<file path="src/rtl/spi_shift_engine_if.sv">
// Host-side transfer interface of the SPI shift engine. The host issues a
// single-cycle start with tx_data; the engine reports busy, done and rx_data.
interface spi_shift_engine_if #(
    parameter int DATA_WIDTH = 8
);
    logic                  start;
    logic [DATA_WIDTH-1:0] tx_data;
    logic                  busy;
    logic                  done;
    logic [DATA_WIDTH-1:0] rx_data;

    modport master (
        output start,
        output tx_data,
        input  busy,
        input  done,
        input  rx_data
    );

    modport slave (
        input  start,
        input  tx_data,
        output busy,
        output done,
        output rx_data
    );
endinterface

</file>
<file path="src/rtl/spi_shift_engine.sv">
// SPI master shift engine: paces one DATA_WIDTH-bit, MSB-first transfer from
// the edges of an external half-rate spi_clk toggle, in any CPOL/CPHA mode.
module spi_shift_engine #(
    parameter int DATA_WIDTH = 8,
    parameter int CPOL       = 0,
    parameter int CPHA       = 0
) (
    input  logic               clk,
    input  logic               rst,
    input  logic               spi_clk,
    input  logic               miso,
    output logic               sclk,
    output logic               mosi,
    output logic               cs_n,
    output logic [1:0]         fsm_state,
    spi_shift_engine_if.slave  host
);
    // Handshake: start is a one-cycle request, honoured only while idle and
    // not in the done cycle; busy covers acceptance+1 through done inclusive.

    localparam int CNT_W = $clog2(2 * DATA_WIDTH) + 1;
    localparam logic [CNT_W-1:0] LAST_EDGE  = CNT_W'(2 * DATA_WIDTH);
    localparam logic [CNT_W-1:0] FIRST_EDGE = CNT_W'(1);
    localparam logic SCLK_IDLE = (CPOL != 0);

    localparam logic [1:0] S_IDLE     = 2'd0;
    localparam logic [1:0] S_SETUP    = 2'd1;
    localparam logic [1:0] S_TRANSFER = 2'd2;
    localparam logic [1:0] S_HOLD     = 2'd3;

    logic [1:0]            state_q, state_d;
    logic [DATA_WIDTH-1:0] tx_shift_q, tx_shift_d;
    logic [DATA_WIDTH-1:0] rx_shift_q, rx_shift_d;
    logic [DATA_WIDTH-1:0] rx_data_q, rx_data_d;
    logic [CNT_W-1:0]      edge_cnt_q, edge_cnt_d;
    logic                  sclk_q, sclk_d;
    logic                  cs_n_q, cs_n_d;
    logic                  busy_q, busy_d;
    logic                  done_q, done_d;
    logic                  spi_clk_dly_q;
    logic                  tick_en_q;

    logic                  tick;
    logic [CNT_W-1:0]      edge_nxt;
    logic                  leading;

    always_comb begin
        // The delayed copy must load once after reset before edges count.
        tick     = tick_en_q && (spi_clk != spi_clk_dly_q);
        edge_nxt = edge_cnt_q + FIRST_EDGE;
        leading  = edge_nxt[0];

        state_d    = state_q;
        tx_shift_d = tx_shift_q;
        rx_shift_d = rx_shift_q;
        rx_data_d  = rx_data_q;
        edge_cnt_d = edge_cnt_q;
        sclk_d     = sclk_q;
        cs_n_d     = cs_n_q;
        busy_d     = busy_q;
        done_d     = 1'b0;

        case (state_q)
            S_IDLE: begin
                busy_d = 1'b0;
                if (host.start && !done_q) begin
                    tx_shift_d = host.tx_data;
                    rx_shift_d = '0;
                    edge_cnt_d = '0;
                    cs_n_d     = 1'b0;
                    busy_d     = 1'b1;
                    state_d    = S_SETUP;
                end
            end
            S_SETUP: begin
                if (tick) begin
                    state_d = S_TRANSFER;
                end
            end
            S_TRANSFER: begin
                if (tick) begin
                    sclk_d     = ~sclk_q;
                    edge_cnt_d = edge_nxt;
                    // Sample and shift sit on opposite edges; which one is
                    // which depends on CPHA.
                    if (leading) begin
                        if (CPHA == 0) begin
                            rx_shift_d = {rx_shift_q[DATA_WIDTH-2:0], miso};
                        end else if (edge_nxt != FIRST_EDGE) begin
                            tx_shift_d = {tx_shift_q[DATA_WIDTH-2:0], 1'b0};
                        end
                    end else begin
                        if (CPHA != 0) begin
                            rx_shift_d = {rx_shift_q[DATA_WIDTH-2:0], miso};
                        end else if (edge_nxt != LAST_EDGE) begin
                            tx_shift_d = {tx_shift_q[DATA_WIDTH-2:0], 1'b0};
                        end
                    end
                    if (edge_nxt == LAST_EDGE) begin
                        state_d = S_HOLD;
                    end
                end
            end
            default: begin
                if (tick) begin
                    cs_n_d    = 1'b1;
                    rx_data_d = rx_shift_q;
                    done_d    = 1'b1;
                    state_d   = S_IDLE;
                end
            end
        endcase
    end

    always_ff @(posedge clk or negedge rst) begin
        if (!rst) begin
            state_q       <= S_IDLE;
            tx_shift_q    <= '0;
            rx_shift_q    <= '0;
            rx_data_q     <= '0;
            edge_cnt_q    <= '0;
            sclk_q        <= SCLK_IDLE;
            cs_n_q        <= 1'b1;
            busy_q        <= 1'b0;
            done_q        <= 1'b0;
            spi_clk_dly_q <= 1'b0;
            tick_en_q     <= 1'b0;
        end else begin
            state_q       <= state_d;
            tx_shift_q    <= tx_shift_d;
            rx_shift_q    <= rx_shift_d;
            rx_data_q     <= rx_data_d;
            edge_cnt_q    <= edge_cnt_d;
            sclk_q        <= sclk_d;
            cs_n_q        <= cs_n_d;
            busy_q        <= busy_d;
            done_q        <= done_d;
            spi_clk_dly_q <= spi_clk;
            tick_en_q     <= 1'b1;
        end
    end

    assign sclk         = sclk_q;
    assign mosi         = tx_shift_q[DATA_WIDTH-1];
    assign cs_n         = cs_n_q;
    assign fsm_state    = state_q;
    assign host.busy    = busy_q;
    assign host.done    = done_q;
    assign host.rx_data = rx_data_q;
endmodule
</file>
<file path="src/flat_wrapper.sv">
// flat-port wrapper written by rule: the top's interface ports become plain ports
module spi_shift_engine_flat 
#(
    parameter int DATA_WIDTH = 8,
    parameter int CPOL       = 0,
    parameter int CPHA       = 0
)
  (clk, rst, spi_clk, miso, sclk, mosi, cs_n, fsm_state, host_start, host_tx_data, host_busy, host_done, host_rx_data);
  spi_shift_engine_if #(.DATA_WIDTH(DATA_WIDTH)) host_i ();
  input  logic clk;
  input  logic rst;
  input  logic spi_clk;
  input  logic miso;
  output logic sclk;
  output logic mosi;
  output logic cs_n;
  output logic [1:0] fsm_state;
  input wire logic [$bits(host_i.start)-1:0] host_start;
  input wire logic [$bits(host_i.tx_data)-1:0] host_tx_data;
  output wire logic [$bits(host_i.busy)-1:0] host_busy;
  output wire logic [$bits(host_i.done)-1:0] host_done;
  output wire logic [$bits(host_i.rx_data)-1:0] host_rx_data;
  assign host_i.start = host_start;
  assign host_i.tx_data = host_tx_data;
  assign host_busy = host_i.busy;
  assign host_done = host_i.done;
  assign host_rx_data = host_i.rx_data;
  spi_shift_engine #(.DATA_WIDTH(DATA_WIDTH), .CPOL(CPOL), .CPHA(CPHA)) u_core (.clk(clk), .rst(rst), .spi_clk(spi_clk), .miso(miso), .sclk(sclk), .mosi(mosi), .cs_n(cs_n), .fsm_state(fsm_state), .host(host_i));
endmodule
</file>
<file path="config.mk">
export PLATFORM = ihp-sg13g2
export DESIGN_NAME = spi_shift_engine_flat
export DESIGN_NICKNAME = d
export VERILOG_FILES = /design/src/rtl/spi_shift_engine_if.sv /design/src/rtl/spi_shift_engine.sv /design/src/flat_wrapper.sv
export SDC_FILE = /design/constraint.sdc
export NUM_CORES = 1
export LEC_CHECK = 0
export BUFFER_PORTS_ARGS = -buffer_cell sg13g2_buf_4
export CAP_MARGIN = 20
export CORE_MARGIN = 25
export CORE_UTILIZATION = 56
export CTS_CLUSTER_SIZE = 8
export DETAILED_ROUTE_END_ITERATION = 12
export PLACE_DENSITY = 0.87
export SLEW_MARGIN = 25
export SYNTH_ARGS = -nofsm -noshare
export SYNTH_HDL_FRONTEND = slang
export SYNTH_SLANG_ARGS = --single-unit
</file>
<file path="constraint.sdc">
create_clock -name clk -period 1.2 [get_ports clk]
set_input_delay 0.18 -clock clk [delete_from_list [all_inputs] [get_ports clk]]
set_output_delay 0.18 -clock clk [all_outputs]
set_load 0.005 [all_outputs]
</file>
# Word level (Yosys, flattened, before mapping)
# Cells that the tools add are included.
[classes] bitwise=3 reduce_logical=15 add_sub_neg=1 n_mux=24 eq_ne=12
[op_table] operator="8-bit 2-to-1 mux" n=7
[op_table] operator="8-bit case mux with 2 select lines" n=2
[op_table] operator="2-bit by 1-bit inequality test with 1-bit output (second input constant)" n=6
[op_table] operator="2-bit 2-to-1 mux" n=5
[op_table] operator="5-bit 2-to-1 mux" n=2
[op_table] operator="5-bit case mux with 2 select lines" n=1
[op_table] operator="5-bit AND reduction" n=2
[op_table] operator="2-bit case mux with 3 select lines" n=1
[op_table] operator="3-bit AND reduction" n=2
[op_table] operator="5-bit by 1-bit adder with 5-bit output (second input constant)" n=1
[op_table] operator="5-bit equality test (second input constant)" n=1
[op_table] operator="1-bit 2-to-1 mux" n=5
[op_table] operator="5-bit inequality test (second input constant)" n=1
[op_table] operator="2-bit AND reduction" n=2
[op_table] operator="4-bit AND reduction" n=1
[op_table] operator="2-bit nonzero test" n=2
[op_table] operator="1-bit NOT" n=3
[op_table] operator="3-bit OR reduction" n=1
[op_table] operator="2-bit by 1-bit equality test with 1-bit output (second input constant)" n=1
[op_table] operator="2-bit equality test (second input constant)" n=1
[op_table] operator="1-bit logical AND" n=2
[op_table] operator="2-bit zero test" n=1
[op_table] operator="2-bit inequality test (second input constant)" n=1
[op_table] operator="1-bit case mux with 2 select lines" n=1
[op_table] operator="3 further kinds" n=3
[totals] input_bits=13 out_inout_bits=15 register_bits=37 word_cells=66

# Depth between registers and ports, before layout
# Gate-level depths: netlist of the first run.
[depth] ltp_word=6 depth_mapped=5 ltp_nobuf=4

# Worst setup path before layout of the first run
# Ideal clock, no wire load.
[synth_timing] path_kind="flip-flop to flip-flop" from="reg u_core.state_q[1] (netlist: u_core.fsm_state[1])" to="reg u_core.tx_shift_q[2]" required_time_ps=1075 path_slack_ps=234 stages_incl_launch_ff=6 n_path_buf=1 period_less_slack_ps=966 setup_time_ps=125 arrival_time_ps=841 cell_sequence="dfrbpq_1 > nor2b_2 > nand3_1 > buf_4 > nor3_1 > nor4_2"
[synth_via] elab_chain_len=3 word_cells_on_any_way=9 cone_classes="eq/ne (5); mux (1); reduce/logical (3)"
[synth_rtl] element="start, declared" line="spi_shift_engine.sv:31" text="logic [1:0] state_q, state_d;"
[synth_rtl] element="start signal, assigned" line="spi_shift_engine.sv:129" text="state_q <= state_d;"
[synth_rtl] element="2-bit equality test or 2-bit zero test (tied branches)" line="spi_shift_engine.sv:63" text="case (state_q)"
[synth_rtl] element="2-bit inequality test (no line) (tied with other cells)"
[synth_rtl] element="5-bit AND reduction (no line)"
[synth_rtl] element="end signal, assigned" line="spi_shift_engine.sv:130" text="tx_shift_q <= tx_shift_d;"
[synth_rtl] element="end, declared" line="spi_shift_engine.sv:32" text="logic [DATA_WIDTH-1:0] tx_shift_q, tx_shift_d;"
# Several ways; a longest one is shown, not always the timed one.
# A chain may end at the register's enable or synchronous reset.

# Worst setup path in the final report of the first run
[layout_timing] from="reg u_core.spi_clk_dly_q" to="reg u_core.rx_data_q[6] (netlist: u_core.host.rx_data[6])"
[layout_via] elab_chain_len=3
[layout_rtl] element="start, declared" line="spi_shift_engine.sv:40" text="logic spi_clk_dly_q;"
[layout_rtl] element="start signal, assigned" line="spi_shift_engine.sv:138" text="spi_clk_dly_q <= spi_clk;"
[layout_rtl] element="1-bit inequality test" line="spi_shift_engine.sv:49" text="tick = tick_en_q && (spi_clk != spi_clk_dly_q);"
[layout_rtl] element="1-bit logical AND" line="spi_shift_engine.sv:49"
[layout_rtl] element="2-bit AND reduction (no line)"
[layout_rtl] element="end signal, assigned" line="spi_shift_engine.sv:132" text="rx_data_q <= rx_data_d;"
[layout_rtl] element="end, declared" line="spi_shift_engine.sv:34" text="logic [DATA_WIDTH-1:0] rx_data_q, rx_data_d;"
# No other way between the ends.

==> results of run 1 <==
[worst max-delay path by stage]
stage | startpoint | end | slack, ns | cells after the start
3_5_place_dp | spi_clk | u_core.host.rx_data[4]$_DFFE_PN0P_ | 0.05 | 6
4_1_cts | u_core.fsm_state[1]$_DFFE_PN0P_ | u_core.tx_shift_q[6]$_DFFE_PN0P_ | 0.07 | 4
6_report | u_core.spi_clk_dly_q$_DFF_PN0_ | u_core.host.rx_data[6]$_DFFE_PN0P_ | 0.08 | 5
2_1_floorplan | u_core.fsm_state[1]$_DFFE_PN0P_ | u_core.tx_shift_q[2]$_DFFE_PN0P_ | 0.23 | 5
5_1_grt | u_core.spi_clk_dly_q$_DFF_PN0_ | u_core.host.rx_data[6]$_DFFE_PN0P_ | 0.005 | 5
3_3_place_gp | spi_clk | u_core.host.rx_data[5]$_DFFE_PN0P_ | 0.11 | 6
[sequential cells by signal (all words and copies together), names as in the netlist]
signal / count
u_core.edge_cnt_q: 5
u_core.tick_en_q: 1
u_core.host.done: 1
u_core.fsm_state: 2
u_core.tx_shift_q: 8
u_core.sclk: 1
u_core.rx_shift_q: 8
u_core.spi_clk_dly_q: 1
u_core.host.busy: 1
u_core.cs_n: 1
u_core.host.rx_data: 8
[per-layer routing]
layer | vias to the layer above | track usage [%] | part of all wire (%)
Metal1 | 722 | - | -
Metal4 | 0 | 0.207 | 2.8
Metal2 | 622 | 13.3 | 56
Metal3 | 26 | 7.77 | 41
Metal5 | - | 0 | 0
[synth_stat cells (all sizes together)]
cell type	number	area [sq um]
a21o	2	25.4
a21oi	1	9.07
a221oi	1	14.5
a22oi	3	32.5
and2	2	18.1
buf	7	68.9
dfrbpq	37	1810
inv	14	76.2
mux2	9	163
nand2	12	87.1
nand2b	3	27.2
nand3	12	109
nand3b	1	12.7
nand4	1	10.9
nor2	10	76.2
nor2b	3	30.8
nor3	21	198
nor4	9	163
o21ai	11	99.8
or4	2	29.0
tiehi	1	7.26
xnor2	5	72.6
xor2	1	14.5
[worst max-delay path: cells and delay by family, from the launching register on]
kind | cells | cell delay (ns)
multiplexers | 1 | 0.16
flip-flops | 1 | 0.20
AND/OR/NAND/NOR | 2 | 0.28
buffers and inverters | 1 | 0.16
XOR/XNOR | 1 | 0.21
[cell type report]
type / instances / area, sq um / area share [%]
clock buffer: 9 / 131 / 3.40
clock inverter: 3 / 16.3 / 0.425
inverter: 14 / 76.2 / 1.98
multi-input combinational: 109 / 1200 / 31.2
sequential: 37 / 1810 / 47.2
tie: 1 / 7.26 / 0.189
timing repair buffer: 50 / 597 / 15.5
[cell families after synthesis]
kind of cell / count (synthesis)
AO/OA/AOI/OAI: 18
XOR/XNOR: 6
other: 1
buffers and inverters: 21
AND/OR/NAND/NOR: 76
flip-flops: 37
multiplexers: 9
[power by group through the flow]
stage	Combinational, W	Clock (W)	Sequential, W
4_1_cts	0.00106	0.000574	0.00240
6_report	0.00107	0.000564	0.00240
3_5_place_dp	0.00105	0	0.00242
3_3_place_gp	0.00102	0	0.00239
5_1_grt	0.00118	0.000632	0.00243
2_1_floorplan	0.000611	0	0.00237
[cells in the final DEF (no fill, tap or decap), types with 3 or more instances in the layout]
master	Yosys	final
nor4_2	6	6
xnor2_1	5	5
nand2_1	12	12
buf_4	2	36
inv_1	14	17
buf_2	2	3
a22oi_1	3	3
nor4_1	3	3
o21ai_1	11	11
buf_1	3	18
mux2_1	9	9
nand3_1	12	12
nor3_1	20	20
nor2_1	9	9
dfrbpq_1	37	37
[what timing repair did]
action                     CTS  global route
gates resized for setup      0             1
setup endpoints to repair    0             6
setup buffers                0             2
[through the flow]
step	power (W)	hold slack, ns	setup WS, ns	util (%)
global placement	0.00341	0.276	0.114	68.4
finish	0.00403	0.0522	0.0765	71.9
detailed placement	0.00347	0.278	0.0471	68.4
floorplan	0.00298	0.212	0.234	-
global route	0.00424	0.0249	0.00502	71.9
CTS	0.00403	0.0470	0.0714	71.2
==> impl_metrics.ini, run 1 <==
[outcome]
run_status = complete, no violations

[logic_synthesis]
yosys.area_share.simple_pct = 24.1
synth-xor-area-share_pct = 2.76
synth-seq-cells = 37
muxShareOfSynthArea_pct = 5.17
synth_compound_area_share_pct = 5.74
netlist_instances = 168
ys_types = 29
synth_comb_area_leader = simple AND/OR/NAND/NOR gates
synth_nets = 181
ys_seq_area_share_pct = 57.4
syn_area_per_cell_sq_um = 18.8
yosysWarnings = 1
syn_area_sq_um = 3160

[grt]
grt_first_pass_wirelength_um = 9000
grt_max_degree = 9
antenna_found_initial = 0
grt_use_total_pct = 5.15
grt_pass1_vias = 1434
overflow = 0

[placed_design]
dp_hpwl_um = 4240
dpl_cell_area_sq_um = 3660
routabilityCongestion = 0.487
io_buffers = 27
place_inst = 209

[timing]
skew_ns = 0.00677
tns_ns = 0
fmax_ghz = 0.890
worst-slew-pin-transition_ns = 0.335
drv_fanout = 0
rsz0062_at_grt = no
final-setup-viol-count = 0
drv_slew = 0
timing.slew.headroom_pct = 86.7
fin_crit_sh_pct = 93.6
layout_min_cycle_time_ns = 1.12
hold_viol = 0

[clock_tree]
htree_num_levels = 3
numCtsBuffers = 9
clock_path_buffers = 2
clkTransAtPathRegs_ns = 0.04
cts_root_buffer = buf_4
cts_tree = done
clk_latency_ns = 0.22
postCtsHoldBufs = 0
clock_sinks = 37

[hold_path]
hold_depth = 1
min-delay-path-class = primary input to register
hold_path_startpoint = spi_clk
holdPathEnd = u_core.spi_clk_dly_q$_DFF_PN0_

[floorplanning]
num_tap_cells = 0
die_w_um = 125
pin_count = 28
start_util_pct = 59.1
die_h_um = 125
die_area_sq_um = 15700
placementRows = 19
core_sq_um = 5340

[cells_and_area]
diodes = 0
drive_gt1_share_pct = 22.9
finalNetCount = 235
design_area_sq_um = 3840
nFillCells = 246
area_growth_pct = 21.5
instances_no_fill = 223

[critical_path]
cp-start-kind = register
critPathMaxFanout = 5
worstRegToRegCells = 5
r2r_slack_ns = 0.08
crit_type = register to register
r2r-end = u_core.host.rx_data[6]$_DFFE_PN0P_
required_ns = 1.30
r2r_start = u_core.spi_clk_dly_q$_DFF_PN0_
cp.arrival_ns = 1.23
critPathSlowestCell = xnor2_1
cpPeakStageDelay_ns = 0.21
end_kind = register
crit_chain = xnor2_1, nor2_2, nand3_1, buf_1, mux2_1

[drt]
wl_metal4_um = 157
ant_nets = 0
wl_metal3_um = 2300
num_vias = 1370
drt_iter0_markers = 56
dr.pass1.iters = 4
drc = 0
wl_metal2_um = 3130
routed_via_density = 6.14
wl_um = 5580
wire_per_inst_um = 25.0

[flow_run]
cap_violations = 0

[pwr]
cellPowerDensity_nw_per_um2 = 1050
p_sw_w = 0.000977
p_leak_nw = 119
ir_worst_vdd_v = 0.00754
seq_power_share_pct = 59.6
swShare_pct = 24.2
p_comb_share_pct = 26.4
p_int_w = 0.00306
power_frac_clock_pct = 14.0
Note: power is estimated with default switching activity, not from simulation.
==> run 2: changes to the inputs <==
--- a/config.mk
+++ b/config.mk
@@ -7,8 +7,10 @@
 export LEC_CHECK = 0
 export BUFFER_PORTS_ARGS = -buffer_cell sg13g2_buf_4
 export CAP_MARGIN = 20
+export CELL_PAD_IN_SITES_DETAIL_PLACEMENT = 0
+export CELL_PAD_IN_SITES_GLOBAL_PLACEMENT = 1
 export CORE_MARGIN = 25
-export CORE_UTILIZATION = 56
+export CORE_UTILIZATION = 46
 export CTS_CLUSTER_SIZE = 8
 export DETAILED_ROUTE_END_ITERATION = 12
 export PLACE_DENSITY = 0.87
==> run 2 against run 1 <==
Compared with the run above:
- critical path depth grew 1
- power down 0.64%
- utilization down 13 points
- critical path type unchanged
==> impl_metrics.ini, run 2 (synthesized netlist as in run 1, its figures left out) <==
[flow_run]
cap_violations = 0

[timing]
timing.slew.headroom_pct = 86.0
fmax_ghz = 0.929
fin_ws_ns = 0.124
fin_crit_sh_pct = 89.7
worst-slew-pin-transition_ns = 0.350
drv_fanout = 0
layout_min_cycle_time_ns = 1.08
rsz0062_at_grt = no
drv_slew = 0
hold_viol = 0
whs_ns = 0.0577
final-setup-viol-count = 0
skew_ns = 0.00504
tns_ns = 0

[grt]
overflow = 0
grt_use_total_pct = 5.01
grt_first_pass_wirelength_um = 9620
grt_max_degree = 9
grt_pass1_vias = 1515
antenna_found_initial = 0

[drt]
routed_via_density = 6.17
dr.pass1.iters = 4
drc = 0
wl_um = 5980
num_vias = 1363
wire_per_inst_um = 27.0
ant_nets = 0
drt_iter0_markers = 49

[clock_tree]
clock_path_buffers = 2
clk_latency_ns = 0.22
htree_num_levels = 3
clkTransAtPathRegs_ns = 0.04
cts_tree = done
numCtsBuffers = 9
cts_root_buffer = buf_4
postCtsHoldBufs = 0
clock_sinks = 37

[cells_and_area]
nFillCells = 334
finalNetCount = 233
instances_no_fill = 221
multiInputGateArea_sq_um = 1200
area_growth_pct = 21.0
diodes = 0
final_common_cell = buf_4
drive_gt1_share_pct = 24.0
seqCellArea_sq_um = 1810
mostFrequentLayoutCells = buf_4 (37), dfrbpq_1 (36), nor3_1 (20)

[pwr]
ir_worst_vdd_v = 0.00886
p_sw_w = 0.000971
power_frac_clock_pct = 14.0
total_power_w = 0.00401
p_leak_nw = 193
seq_power_share_pct = 60.0
p_int_w = 0.00304
p_comb_share_pct = 26.0
cellPowerDensity_nw_per_um2 = 1050
swShare_pct = 24.2

[critical_path]
cp.arrival_ns = 1.18
worstSetupStartpoint = u_core.fsm_state[0]$_DFFE_PN0P_
critPathMaxFanout = 8
cp-start-kind = register
crit_type = register to register
end_kind = register
required_ns = 1.31
r2r_start = u_core.fsm_state[0]$_DFFE_PN0P_

[placed_design]
io_buffers = 27
routabilityCongestion = 0.491
pre_cts_ws_ns = 0.0273
place_inst = 208
dp_hpwl_um = 4460

[floorplanning]
die_w_um = 133
num_tap_cells = 0
pin_count = 28
core_sq_um = 6520
placementRows = 21
die_h_um = 133
start_util_pct = 48.5
die_area_sq_um = 17700

[hold_path]
hold_path_startpoint = spi_clk
min-delay-path-class = primary input to register

[outcome]
run_status = complete, no violations
run 2: changes by cell type in the layout (fill, tap and decap cells not counted), sizes merged:
| cell | change |
|---|---|
| buf | -2 |
run 2: path summary, 6_finish.rpt:
check / to / slack [ns] / cells after the start
min in group asynchronous: u_core.tx_shift_q[7]$_DFFE_PN0P_ / 0.17 / 1
min: u_core.spi_clk_dly_q$_DFF_PN0_ / 0.06 / 1
max: u_core.edge_cnt_q[4]$_DFFE_PN0P_ / 0.12 / 6
max in group asynchronous: u_core.fsm_state[0]$_DFFE_PN0P_ / 0.72 / 2
min reg2reg: u_core.sclk$_DFFE_PN0P_ / 0.29 / 1
max reg2reg: u_core.edge_cnt_q[4]$_DFFE_PN0P_ / 0.12 / 6
run 2: per-stage QoR:
stage,area (sq um),utilization (%)
2_1_floorplan,3160,-
3_3_place_gp,3640,55.8
3_5_place_dp,3640,55.8
4_1_cts,3780,58.1
5_1_grt,3820,58.6
6_report,3820,58.6
run 2: layout make-up:
type | count | share of cell area, %
multi-input combinational | 109 | 31.5
sequential | 37 | 47.5
tie | 1 | 0.190
clock inverter | 3 | 0.427
inverter | 14 | 1.99
clock buffer | 9 | 3.42
timing repair buffer | 48 | 15.0
run 2: repair_timing:
item / in CTS / in global routing
setup buffers: 0 / 1
resized for setup: 0 / 5
endpoints found under the setup margin: 0 / 13
run 2: routing by layer:
metal	share of wire, %	wire, um	global-route usage [%]
Metal2	53	3150	12.5
Metal3	45	2710	8.01
Metal4	1.9	114	0
Metal5	0	0	0
run 2: worst max-delay path: stages (launching register included):
cell and delay [ns]:
dfrbpq_1 0.27, nor2_2 0.10, nand2_1 0.06, buf_1 0.18, buf_1 0.18, nand3_1 0.11, nand3_1 0.05
run 2: power groups by stage:
stage / Combinational [W] / Clock (W) / Sequential [W]
2_1_floorplan: 0.000611 / 0 / 0.00237
4_1_cts: 0.00103 / 0.000580 / 0.00240
3_3_place_gp: 0.000999 / 0 / 0.00240
5_1_grt: 0.00115 / 0.000637 / 0.00244
3_5_place_dp: 0.00102 / 0 / 0.00242
6_report: 0.00104 / 0.000562 / 0.00240
